### config.mk
export PLATFORM = ihp-sg13g2
export DESIGN_NAME = ssd1306_seq_flat
export DESIGN_NICKNAME = d
export VERILOG_FILES = /design/src/rtl/ssd1306_seq_if.sv /design/src/rtl/ssd1306_seq.sv /design/src/flat_wrapper.sv
export SDC_FILE = /design/constraint.sdc
export NUM_CORES = 1
export LEC_CHECK = 0
export ABC_AREA = 1
export BUFFER_PORTS_ARGS = -buffer_cell sg13g2_buf_1
export CORE_UTILIZATION = 45
export CTS_CLUSTER_SIZE = 7
export DETAILED_ROUTE_END_ITERATION = 6
export HOLD_SLACK_MARGIN = 0.12
export PLACE_DENSITY = 0.69
export SLEW_MARGIN = 20
export SYNTH_ARGS = -nofsm -noshare
export SYNTH_HDL_FRONTEND = slang
export SYNTH_SLANG_ARGS = --single-unit
export TNS_END_PERCENT = 50
### constraint.sdc
create_clock -name clk_in -period 3.15 [get_ports clk_in]
set_input_delay 0.315 -clock clk_in [delete_from_list [all_inputs] [get_ports clk_in]]
set_output_delay 0.315 -clock clk_in [all_outputs]
set_load 0.005 [all_outputs]
### src/rtl/ssd1306_seq_if.sv
// ssd1306_seq_if: sequence ROM read port plus command shift-register handshake
//   rom_address       sequencer -> ROM, registered address
//   rom_data          ROM -> sequencer, {dc, local, last, byte}, 1-cycle latency
//   command_start     sequencer -> shifter, held while a byte is being handed over
//   command_out       sequencer -> shifter, byte to shift
//   command_last_byte sequencer -> shifter, last byte of a transfer
//   command_ready     shifter -> sequencer, idle/accepting
interface ssd1306_seq_if #(
   parameter int ADDR_W = 7
);
   logic [ADDR_W-1:0] rom_address;
   logic [10:0]       rom_data;
   logic              command_start;
   logic [7:0]        command_out;
   logic              command_last_byte;
   logic              command_ready;
   modport master (
      output rom_address, command_start, command_out, command_last_byte,
      input  rom_data, command_ready
   );
   modport slave (
      input  rom_address, command_start, command_out, command_last_byte,
      output rom_data, command_ready
   );
endinterface

### src/rtl/ssd1306_seq.sv
// ssd1306_seq: ROM-driven SSD1306 power-up/command sequencer
//   clk_in, reset_in  clock and synchronous active-high reset
//   seq_start, seq_id request to run one of SEQ_NUM ROM sequences
//   busy, done, error sequencer status (done pulses on STOP, error is sticky)
//   oled_*            registered panel reset, VBAT enable and data/command select
//   bus               ROM read port and command shift-register handshake
module ssd1306_seq #(
   parameter int                          ADDR_W       = 7,
   parameter int                          SEQ_NUM      = 4,
   parameter logic [SEQ_NUM*ADDR_W-1:0]   ENTRY_TABLE  = {7'd96, 7'd80, 7'd64, 7'd0},
   parameter int                          DELAY_SHIFT  = 13,
   parameter int                          WAIT_TIMEOUT = 4095
) (
   input  logic          clk_in,
   input  logic          reset_in,
   input  logic          seq_start,
   input  logic [3:0]    seq_id,
   output logic          busy,
   output logic          done,
   output logic          error,
   output logic          oled_rstn,
   output logic          oled_vbatn,
   output logic          oled_dc,
   ssd1306_seq_if.master bus
);
   localparam logic [2:0] S_IDLE   = 3'd0;
   localparam logic [2:0] S_FETCH  = 3'd1;
   localparam logic [2:0] S_EXEC   = 3'd2;
   localparam logic [2:0] S_DELAY  = 3'd3;
   localparam logic [2:0] S_SEND   = 3'd4;
   localparam logic [2:0] S_WAIT   = 3'd5;
   localparam logic [2:0] S_RETIRE = 3'd6;
   localparam logic [2:0] S_ERROR  = 3'd7;
   localparam int DW = 4 + DELAY_SHIFT;
   localparam int TW = (WAIT_TIMEOUT > 1) ? $clog2(WAIT_TIMEOUT) : 1;
   localparam logic [TW-1:0] TMO_LAST = TW'((WAIT_TIMEOUT > 0) ? WAIT_TIMEOUT - 1 : 0);

   logic [2:0]                state_q, state_d;
   logic [ADDR_W-1:0]         addr_q, addr_d;
   logic                      rstn_q, rstn_d, vbatn_q, vbatn_d, dc_q, dc_d;
   logic [7:0]                out_q, out_d;
   logic                      last_q, last_d, err_q, err_d, stop_q, stop_d;
   logic                      start_q, done_q;
   logic [DW-1:0]             dly_q, dly_d;
   logic [TW-1:0]             tmo_q, tmo_d;
   logic [SEQ_NUM*ADDR_W-1:0] tbl;
   logic                      rom_local;
   logic [3:0]                rom_op;
   logic [7:0]                rom_byte;

   assign tbl       = ENTRY_TABLE >> (ADDR_W * 32'(seq_id));
   assign rom_local = bus.rom_data[9];
   assign rom_byte  = bus.rom_data[7:0];
   assign rom_op    = rom_byte[7:4];

   assign busy                  = state_q != S_IDLE;
   assign done                  = done_q;
   assign error                 = err_q;
   assign oled_rstn             = rstn_q;
   assign oled_vbatn            = vbatn_q;
   assign oled_dc               = dc_q;
   assign bus.rom_address       = addr_q;
   assign bus.command_start     = start_q;
   assign bus.command_out       = out_q;
   assign bus.command_last_byte = last_q;

   always_comb begin
      state_d = state_q;
      addr_d  = addr_q;
      rstn_d  = rstn_q;
      vbatn_d = vbatn_q;
      dc_d    = dc_q;
      out_d   = out_q;
      last_d  = last_q;
      err_d   = err_q;
      stop_d  = stop_q;
      dly_d   = dly_q;
      tmo_d   = tmo_q;
      case (state_q)
         S_IDLE: begin
            if (seq_start && 32'(seq_id) < SEQ_NUM) begin
               addr_d  = tbl[ADDR_W-1:0];
               err_d   = 1'b0;
               state_d = S_FETCH;
            end else if (seq_start) begin
               err_d = 1'b1;
            end
         end
         S_FETCH: state_d = S_EXEC;
         S_EXEC: begin
            stop_d = 1'b0;
            tmo_d  = '0;
            if (!rom_local) begin
               dc_d    = bus.rom_data[10];
               out_d   = rom_byte;
               last_d  = bus.rom_data[8];
               state_d = bus.command_ready ? S_SEND : S_EXEC;
            end else begin
               state_d = S_RETIRE;
               case (rom_op)
                  4'h1: rstn_d = rom_byte[0];
                  4'h2: vbatn_d = rom_byte[0];
                  4'h3: begin
                     dly_d   = DW'(rom_byte[3:0]) << DELAY_SHIFT;
                     state_d = S_DELAY;
                  end
                  4'hF: stop_d = 1'b1;
                  default: begin
                     err_d   = 1'b1;
                     state_d = S_ERROR;
                  end
               endcase
            end
         end
         S_DELAY: begin
            dly_d   = (dly_q == '0) ? dly_q : dly_q - 1'b1;
            state_d = (dly_q == '0) ? S_RETIRE : S_DELAY;
         end
         S_SEND, S_WAIT: begin
            tmo_d = tmo_q + 1'b1;
            // timeout takes priority so SEND+WAIT never exceeds WAIT_TIMEOUT cycles
            if (WAIT_TIMEOUT != 0 && tmo_q == TMO_LAST) begin
               err_d   = 1'b1;
               state_d = S_ERROR;
            end else if (state_q == S_SEND && !bus.command_ready) begin
               state_d = S_WAIT;
            end else if (state_q == S_WAIT && bus.command_ready) begin
               state_d = S_RETIRE;
            end
         end
         S_RETIRE: begin
            if (stop_q) begin
               state_d = S_IDLE;
            end else if (&addr_q) begin
               err_d   = 1'b1;
               state_d = S_ERROR;
            end else begin
               addr_d  = addr_q + 1'b1;
               state_d = S_FETCH;
            end
         end
         default: state_d = S_IDLE;
      endcase
   end

   // command_start follows the next state so it is high exactly while in S_SEND
   always_ff @(posedge clk_in) begin
      if (reset_in) begin
         state_q <= S_FETCH;
         addr_q  <= ENTRY_TABLE[ADDR_W-1:0];
         rstn_q  <= 1'b0;
         vbatn_q <= 1'b1;
         dc_q    <= 1'b0;
         out_q   <= '0;
         last_q  <= 1'b0;
         err_q   <= 1'b0;
         stop_q  <= 1'b0;
         dly_q   <= '0;
         tmo_q   <= '0;
         start_q <= 1'b0;
         done_q  <= 1'b0;
      end else begin
         state_q <= state_d;
         addr_q  <= addr_d;
         rstn_q  <= rstn_d;
         vbatn_q <= vbatn_d;
         dc_q    <= dc_d;
         out_q   <= out_d;
         last_q  <= last_d;
         err_q   <= err_d;
         stop_q  <= stop_d;
         dly_q   <= dly_d;
         tmo_q   <= tmo_d;
         start_q <= state_d == S_SEND;
         done_q  <= state_q == S_RETIRE && stop_q;
      end
   end
endmodule

### src/flat_wrapper.sv
// flat-port wrapper written by rule: the top's interface ports become plain ports
module ssd1306_seq_flat 
#(
   parameter int                          ADDR_W       = 7,
   parameter int                          SEQ_NUM      = 4,
   parameter logic [SEQ_NUM*ADDR_W-1:0]   ENTRY_TABLE  = {7'd96, 7'd80, 7'd64, 7'd0},
   parameter int                          DELAY_SHIFT  = 13,
   parameter int                          WAIT_TIMEOUT = 4095
)
  (clk_in, reset_in, seq_start, seq_id, busy, done, error, oled_rstn, oled_vbatn, oled_dc, bus_rom_address, bus_command_start, bus_command_out, bus_command_last_byte, bus_rom_data, bus_command_ready);
  ssd1306_seq_if #(.ADDR_W(ADDR_W)) bus_i ();
  input  logic clk_in;
  input  logic reset_in;
  input  logic seq_start;
  input  logic [3:0] seq_id;
  output logic busy;
  output logic done;
  output logic error;
  output logic oled_rstn;
  output logic oled_vbatn;
  output logic oled_dc;
  output wire logic [$bits(bus_i.rom_address)-1:0] bus_rom_address;
  output wire logic [$bits(bus_i.command_start)-1:0] bus_command_start;
  output wire logic [$bits(bus_i.command_out)-1:0] bus_command_out;
  output wire logic [$bits(bus_i.command_last_byte)-1:0] bus_command_last_byte;
  input wire logic [$bits(bus_i.rom_data)-1:0] bus_rom_data;
  input wire logic [$bits(bus_i.command_ready)-1:0] bus_command_ready;
  assign bus_rom_address = bus_i.rom_address;
  assign bus_command_start = bus_i.command_start;
  assign bus_command_out = bus_i.command_out;
  assign bus_command_last_byte = bus_i.command_last_byte;
  assign bus_i.rom_data = bus_rom_data;
  assign bus_i.command_ready = bus_command_ready;
  ssd1306_seq #(.ADDR_W(ADDR_W), .SEQ_NUM(SEQ_NUM), .ENTRY_TABLE(ENTRY_TABLE), .DELAY_SHIFT(DELAY_SHIFT), .WAIT_TIMEOUT(WAIT_TIMEOUT)) u_core (.clk_in(clk_in), .reset_in(reset_in), .seq_start(seq_start), .seq_id(seq_id), .busy(busy), .done(done), .error(error), .oled_rstn(oled_rstn), .oled_vbatn(oled_vbatn), .oled_dc(oled_dc), .bus(bus_i));
endmodule
==> flow_metrics.tcl, run 1 <==
set metrics [dict create \
    dp_hpwl_mm 7.97 \
    dieArea_um2 21800 \
    rows 29 \
    synthTopCellsByArea "dfrbpq_1 47%, nand2_1 12%, inv_1 7.0%" \
    setup_viol 0 \
    cts_tree "built" \
    post-cts-setup-buffers 0 \
    setup-tns-final_ns 0 \
    max_freq_mhz 450 \
    clk_path_buf_depth 2 \
    die-height_um 148 \
    gr-total-overflow 0 \
    worstPathCellList "nor2_2 > nand4_1 > nor3_2 > nand4_1 > nor3_2 > nand4_1 > nand2_2 > nand2_2 > buf_1 > nand2_1 > nand2_1 > nor2_1" \
    ir_drop_v 0.00531 \
    ant_nets 0 \
    dr.pass1.iters 4 \
    avgViaCountPerCell 5.30 \
    grt_util_all_layers_pct 6.63 \
    cts_sinks 55 \
    crit_arrival_ns 2.33 \
    worstMarginPinSlew_ns 0.336 \
    clock_skew_ns 0.00581 \
    grt_pass1_wl_mm 17.0 \
    ys_seq_elements 55 \
    end_kind "flop" \
    hold_violations 0 \
    yosysUniqueCellTypes 26 \
    cp-startpoint "u_core.dly_q[0]" \
    rr_startpoint "u_core.dly_q[0]" \
    ys_warn_count 1 \
    num_vias 2892 \
    routed_wirelength_mm 9.96 \
    maxCapViolations 0 \
    cts_root_buf "buf_4" \
    core_um2 12300 \
    clkTransAtPathRegs_ns 0.05 \
    clk_latency_ns 0.24 \
    diodes 0 \
    dp.cells 536 \
    final_cells 546 \
    layout_common_cells "94 x nand2_1, 74 x inv_1, 60 x buf_1" \
    grt_pass1_vias 2981 \
    htreeDepth 3 \
    cp_data_required_time_ns 3.26 \
    slew_violations 0 \
    rsz0062_at_grt "no" \
    relSlewSlack_pct 86.6 \
    yosysTopAreaCell "dfrbpq_1" \
    leakage_uw 0.373 \
    start_util_pct 46.4 \
    drt_iter0_drc 157 \
    drive_gt1_share_pct 2.75 \
    synth_area_per_cell_um2 13.1 \
    drv_fanout 0 \
    pwr_density_cell_nw_per_um2 277 \
    period_share_pct 70.5 \
    cts_resized 0 \
    cts_hold_buf 0 \
    yosysSeqAreaShare_pct 47.1 \
    taps 0 \
    syn_inst 435 \
    place_congestion 0.483 \
    antenna_found_initial 0 \
    wl_per_cell_um 18.2 \
    synth_area_um2 5720 \
    crit_path_frequent_cell "nand4_1" \
    crit_slowest_cell "nand4_1" \
    num-fill-cells 744 \
    slowest_delay_ns 0.35 \
    layout_commonest_cell "nand2_1" \
    worst-path-max-fanout 8 \
    ios 42 \
    hp-class "in2reg" \
    drc_errors 0 \
    outcome "completed" \
    grt_max_degree 9 \
    synth_top_area_share_pct 47.1 \
    numCtsBuffers 9 \
    critPathLaunchType "flop" \
    critical_path_class "reg2reg" \
    die_w_um 148 \
    syn2layout_area_growth_pct 15.0 \
    synth-main-ff-cell "dfrbpq_1" \
    portBuffers 41 \
    final.min_clock_period_ns 2.22 \
    nets 566 \
    min-delay-start "seq_id[0]" \
]
registers in the layout, indices dropped and copies added, names as in the netlist:
register and count:
u_core.dly_q 17, u_core.tmo_q 12, u_core.bus.command_out 8, u_core.bus.rom_address 7, u_core.state_q 3, u_core.bus.command_last_byte 1
u_core.bus.command_start 1, u_core.done 1, u_core.error 1, u_core.oled_dc 1, u_core.oled_rstn 1, u_core.oled_vbatn 1
u_core.stop_q 1
final timing paths:
kind | depth (start not counted) | to | slack [ns]
setup / recovery | 12 | u_core.dly_q[8] | 0.93
hold / removal | 3 | u_core.bus.rom_address[5] | 0.28
setup reg to reg | 12 | u_core.dly_q[8] | 0.93
hold reg to reg | 2 | u_core.bus.command_out[5] | 0.29
power breakdown:
part / switching (uW) / total (uW) / internal, uW
Sequential: 34.4 / 1100 / 1060
Clock: 153 / 260 / 107
Combinational: 300 / 467 / 167
area by class of cell:
class	instances	area, um^2	area share [%]
Clock buffer	9	131	1.99
Inverter	73	397	6.04
Clock inverter	1	5.44	0.0828
Multi-Input combinational cell	293	2510	38.2
Sequential cell	55	2690	41.0
Tie cell	55	399	6.07
Timing Repair Buffer	60	435	6.62
per-stage QoR:
| step | utilization [%] | setup slack [ns] | hold WS [ns] | area (um^2) | power [uW] |
|---|---|---|---|---|---|
| global placement | 52.3 | 1.15 | 0.274 | 6440 | 1570 |
| floorplan | - | 1.44 | 0.272 | 6110 | 1470 |
| CTS | 53.4 | 0.962 | 0.272 | 6570 | 1830 |
| global route | 53.4 | 0.655 | 0.268 | 6570 | 1940 |
| finish | 53.4 | 0.929 | 0.283 | 6570 | 1820 |
| detailed placement | 52.3 | 0.980 | 0.279 | 6440 | 1580 |
Yosys cell counts, types with 2 or more instances:
cell      instances
nor2b_1           3
nand2_1          94
nor3_1           16
o21ai_1          36
buf_1            10
a221oi_1          7
nand4_1           4
nand2_2           2
xnor2_1           4
dfrbpq_1         55
nor2_1           50
nor3_2            2
inv_1            73
a21oi_1          40
nand2b_1          4
and2_1            4
nand3b_1          2
nor4_1            5
buf_2             2
nand3_1          16
cells by family (layout without fill, tap and decap cells):
| family | after synthesis | count (layout) | synth area share (%) |
|---|---|---|---|
| flops | 55 | 55 | 47.1 |
| buf+inv | 86 | 143 | 8.79 |
| compound gates | 85 | 85 | 14.3 |
| simple gates | 204 | 204 | 28.6 |
| other cells | 1 | 55 | 0.127 |
| xor+xnor | 4 | 4 | 1.02 |
worst max-delay path, delay by kind of cell (launching register included):
| family | cells | cell delay [ns] |
|---|---|---|
| buffers and inverters | 1 | 0.16 |
| DFF | 1 | 0.21 |
| and+or+nand+nor | 11 | 1.73 |
metal layers:
metal	vias to the layer above	track usage, %	wire (um)
Metal1	1606	-	-
Metal2	1248	16.8	5310
Metal3	38	10.4	4470
Metal4	0	0	180
Metal5	-	0	0
Note: power is estimated with default switching activity, not from simulation.
==> inputs of run 2 (changes only) <==
PLACE_DENSITY = 0.72   (was 0.69)
clock period = 1.94 ns   (was 3.15 ns; I/O delays follow)
==> run 2 against run 1 <==
Hold slack worse by 0.13 ns. Die area unchanged. Via count up 4.5%. Fmax up 21%. Clock skew up 0.0043 ns. First-iteration DRC count up 48%. Global-route usage up 0.074 points. Cell count up 4.6%. Critical path type unchanged. Critical endpoint is now u_core.dly_q[6].
==> flow_metrics.tcl, run 2 (synthesized netlist as in run 1, its figures left out) <==
set metrics [dict create \
    routed_wirelength_mm 10.4 \
    clkTransAtPathRegs_ns 0.05 \
    cts_root_buf "buf_4" \
    ant_nets 0 \
    critical_path_class "reg2reg" \
    rr_startpoint "u_core.dly_q[0]" \
    core_um2 12300 \
    cts_sinks 55 \
    layout_commonest_cell "nand2_1" \
    r2r_end "u_core.dly_q[6]" \
    setup-tns-final_ns 0 \
    final.min_clock_period_ns 1.84 \
    hp-class "in2reg" \
    drc_errors 0 \
    ir_drop_v 0.00494 \
    pwr_density_cell_nw_per_um2 465 \
    diodes 0 \
    slew_violations 0 \
    numCtsBuffers 9 \
    worstMarginPinSlew_ns 0.307 \
    dp_hpwl_mm 8.06 \
    ios 42 \
    die-height_um 148 \
    leakage_uw 0.360 \
    relSlewSlack_pct 87.8 \
    max_freq_mhz 544 \
    place_congestion 0.482 \
    grt_max_degree 9 \
    start_util_pct 46.4 \
    grt_pass1_vias 2966 \
    htreeDepth 3 \
    hold_depth 2 \
    rows 29 \
    crit_arrival_ns 1.96 \
    grt_util_all_layers_pct 6.70 \
    clk_path_buf_depth 2 \
    syn2layout_area_growth_pct 18.3 \
    drv_fanout 0 \
    taps 0 \
    avgViaCountPerCell 5.29 \
    nets 591 \
    portBuffers 41 \
    setup_viol 0 \
    final_util_pct 54.9 \
    dr.pass1.iters 4 \
    outcome "completed" \
    r2r_cells 21 \
    hold_violations 0 \
    period_share_pct 94.7 \
    num_vias 3021 \
    clk_latency_ns 0.24 \
    cts_hold_buf 0 \
    die_w_um 148 \
    grt_pass1_wl_mm 16.9 \
    rrSetupSlack_ns 0.10 \
    cts_tree "built" \
    end_kind "flop" \
    regMostFlops "u_core.dly_q" \
    layout_common_cells "94 x nand2_1, 84 x buf_1, 74 x inv_1" \
    dieArea_um2 21800 \
    drive_gt1_share_pct 2.98 \
    antenna_found_initial 0 \
    maxCapViolations 0 \
    clock_skew_ns 0.0101 \
    wl_per_cell_um 18.2 \
    critPathLaunchType "flop" \
    gr-total-overflow 0 \
    holdPathEnd "u_core.dly_q[8]" \
    drt_iter0_drc 232 \
    largest_reg_flops 17 \
    min-delay-start "reset_in" \
    cp_data_required_time_ns 2.06 \
    worst-path-max-fanout 4 \
]
[run 2: stage by stage]
| stage | area [um^2] | setup slack, ns | std cells | hold slack, ns | power [uW] |
|---|---|---|---|---|---|
| after floorplan | 6110 | 0.227 | 489 | 0.272 | 2390 |
| after global placement | 6470 | 0.211 | 541 | 0.274 | 2570 |
| after detailed placement | 6470 | 0.135 | 541 | 0.282 | 2590 |
| after CTS | 6610 | 0.103 | 551 | 0.141 | 3000 |
| after global routing | 6760 | -0.0415 | 571 | 0.144 | 3340 |
| final | 6760 | 0.102 | 571 | 0.154 | 3140 |
[run 2: repair_timing]
action | 4_1_cts | 5_1_grt
setup buffers | 0 | 20
resized for setup | 0 | 2
setup endpoints to repair | 0 | 18
[run 2: worst max path at each step]
stage	end	from	depth (start not counted)
3_5_place_dp	u_core.dly_q[2]	u_core.dly_q[0]	12
4_1_cts	u_core.dly_q[5]	u_core.dly_q[0]	12
5_1_grt	u_core.dly_q[5]	u_core.dly_q[0]	20
6_report	u_core.dly_q[6]	u_core.dly_q[0]	21
2_1_floorplan	u_core.dly_q[9]	u_core.dly_q[0]	11
3_3_place_gp	u_core.dly_q[5]	u_core.dly_q[0]	12
[run 2: critical path, stage by stage, from the launching register on]
cell	delay, ns
dfrbpq_1	0.20
nor2_2	0.10
nand4_1	0.18
buf_1	0.11
buf_1	0.07
buf_1	0.06
buf_1	0.07
buf_1	0.07
buf_1	0.06
buf_1	0.06
buf_1	0.06
buf_1	0.06
buf_1	0.06
buf_1	0.06
buf_1	0.07
buf_1	0.08
nor2_2	0.07
nor2_1	0.05
o21ai_1	0.08
nand2_1	0.06
nand2_1	0.04
nor2_1	0.03
[run 2: metal layers]
metal | wire length [um] | part of all wire [%] | up-vias | track usage [%]
Metal2 | 5440 | 52 | 1312 | 17.0
Metal3 | 4630 | 44 | 53 | 10.5
Metal1 | - | - | 1656 | -
Metal4 | 332 | 3.2 | 0 | 0.0423
Metal5 | 0 | 0 | - | 0
[run 2: cell type report]
type                       instances  area [um^2]
fill                             737         5550
sequential                        55         2690
multi-input combinational        293         2510
timing repair buffer              85          619
tie                               55          399
inverter                          73          397
clock buffer                       9          131
clock inverter                     1         5.44
[run 2: report_power, final]
| part | internal, uW | switching, uW |
|---|---|---|
| Sequential | 1730 | 56.6 |
| Clock | 173 | 235 |
| Combinational | 388 | 563 |
==> inputs of run 3 (changes only) <==
CTS_BUF_LIST = sg13g2_buf_16   (was default)
CTS_CLUSTER_SIZE = default   (was 7)
==> run 3 against run 2 <==
Non-clock buffer count rose by 3. Register-to-register slack barely moved. Sequential power is essentially flat. First-iteration DRC count shrank 22%. Critical path depth decreased by 1. Critical path type unchanged. Wire length is 1.5% higher. Die area unchanged. Hold slack improved by 0.078 ns.
==> flow_metrics.tcl, run 3 (synthesized netlist as in run 1, its figures left out) <==
set metrics [dict create \
    crit_path_end "u_core.dly_q[5]" \
    worstPathCellList "nor2_2 > nand4_1 > buf_1 > buf_1 > buf_1 > buf_1 > buf_1 > buf_1 > buf_1 > buf_1 > buf_1 > buf_1 > buf_1 > buf_1 > buf_1 > nor2_2 > o21ai_1 > nand2_1 > nand2_1 > nor2_1" \
    dp.cells 541 \
    r2r_cells 20 \
    htreeDepth 3 \
    hp-class "in2reg" \
    die_w_um 148 \
    setup_viol 0 \
    clkTransAtPathRegs_ns 0.02 \
    num_vias 3089 \
    slew_violations 0 \
    clk_latency_ns 0.16 \
    start_util_pct 46.4 \
    cts_tree "built" \
    multi_input_area_um2 2510 \
    crit_family "buffers and inverters" \
    rows 29 \
    clock_skew_ns 0.00227 \
    holdWs_ns 0.232 \
    final.min_clock_period_ns 1.84 \
    crit_path_frequent_cell "buf_1" \
    maxCapViolations 0 \
    worstMarginPinSlew_ns 0.311 \
    drt_iter0_drc 181 \
    antenna_found_initial 0 \
    avgViaCountPerCell 5.38 \
    worst-path-max-fanout 4 \
    syn2layout_area_growth_pct 23.5 \
    ir_drop_v 0.00854 \
    hold_violations 0 \
    setup-tns-final_ns 0 \
    final_cells 574 \
    cts_root_buf "buf_16" \
    regMostFlops "u_core.dly_q" \
    rr_startpoint "u_core.dly_q[1]" \
    num-fill-cells 710 \
    routed_wirelength_mm 10.6 \
    grt_max_degree 9 \
    drc_errors 0 \
    leakage_uw 0.352 \
    max_freq_mhz 545 \
    drv_fanout 0 \
    die-height_um 148 \
    taps 0 \
    largest_reg_flops 17 \
    critical_path_class "reg2reg" \
    clk_path_buf_depth 2 \
    layout_commonest_cell "nand2_1" \
    cp-startpoint "u_core.dly_q[1]" \
    drive_gt1_share_pct 2.96 \
    pwr_density_cell_nw_per_um2 532 \
    ant_nets 0 \
    r2r_end "u_core.dly_q[5]" \
    crit_buf_inv 13 \
    dp_hpwl_mm 8.06 \
    relSlewSlack_pct 87.6 \
    grt_util_all_layers_pct 6.78 \
    cts_sinks 55 \
    outcome "completed" \
    slowest_delay_ns 0.19 \
    dr.pass1.iters 4 \
    portBuffers 41 \
    layout_common_cells "94 x nand2_1, 87 x buf_1, 74 x inv_1" \
    core_um2 12300 \
    numCtsBuffers 9 \
    end_kind "flop" \
    grt_pass1_wl_mm 17.1 \
    grt_pass1_vias 2977 \
    regArea_um2 2690 \
    dieArea_um2 21800 \
    nets 594 \
    crit_slowest_cell "dfrbpq_1" \
    crit_cells 20 \
    ios 42 \
    wl_per_cell_um 18.4 \
    crit_arrival_ns 1.87 \
    finalPower_uw 3760 \
    rrSetupSlack_ns 0.10 \
    gr-total-overflow 0 \
    cp_data_required_time_ns 1.98 \
    period_share_pct 94.7 \
    critPathLaunchType "flop" \
    diodes 0 \
    place_congestion 0.482 \
]
==> run 3: changes by cell type in the layout (fill, tap and decap cells not counted), sizes merged <==
cell / before / now
buf: 94 / 97
==> run 3: what timing repair did <==
item | in CTS | in global routing
hold buffers | 0 | 0
setup buffers | 0 | 23
resized for setup | 0 | 2
setup endpoints to repair | 0 | 18
==> run 3: cell type report <==
cell class	count	share of cell area (%)
clock buffer	9	5.78
clock inverter	1	0.0771
inverter	73	5.63
multi-input combinational	293	35.6
sequential	55	38.2
tie	55	5.65
timing repair buffer	88	9.07
==> run 3: where the power goes <==
part | internal [uW] | switching, uW
logic | 397 | 572
clock network | 675 | 317
registers | 1740 | 57.4
total | 2810 | 946
==> run 3: metrics by stage <==
step / setup WS, ns / cell area [um^2] / util (%)
after floorplan: 0.227 / 6110 / -
after global placement: 0.211 / 6470 / 52.6
after detailed placement: 0.135 / 6470 / 52.6
after CTS: 0.0989 / 6890 / 55.9
after global routing: -0.0365 / 7060 / 57.3
final: 0.104 / 7060 / 57.3
==> run 3: per-layer routing <==
layer | track usage (%) | vias up | wire [um]
Metal3 | 10.6 | 78 | 4630
Metal1 | - | 1667 | -
Metal2 | 17.3 | 1338 | 5550
Metal5 | 0 | - | 35
Metal4 | 0 | 6 | 349
==> run 3: how the worst min path moves through the flow <==
stage               slack [ns]  depth (start not counted)                       from                        end
finish                    0.23                          2                   reset_in            u_core.dly_q[8]
global route              0.24                          2                   reset_in            u_core.dly_q[8]
CTS                       0.23                          2                   reset_in            u_core.dly_q[8]
detailed placement        0.28                          2               u_core.error               u_core.error
global placement          0.27                          2  u_core.bus.command_out[4]  u_core.bus.command_out[4]
floorplan                 0.27                          2               u_core.error               u_core.error
==> run 3: worst reg2reg max path: cells and delay by family, from the launching register on <==
family	cells	stage delay (ns)
buffers and inverters	13	0.91
DFF	1	0.19
AOI/OAI and AO/OA	1	0.10
and+or+nand+nor	6	0.52
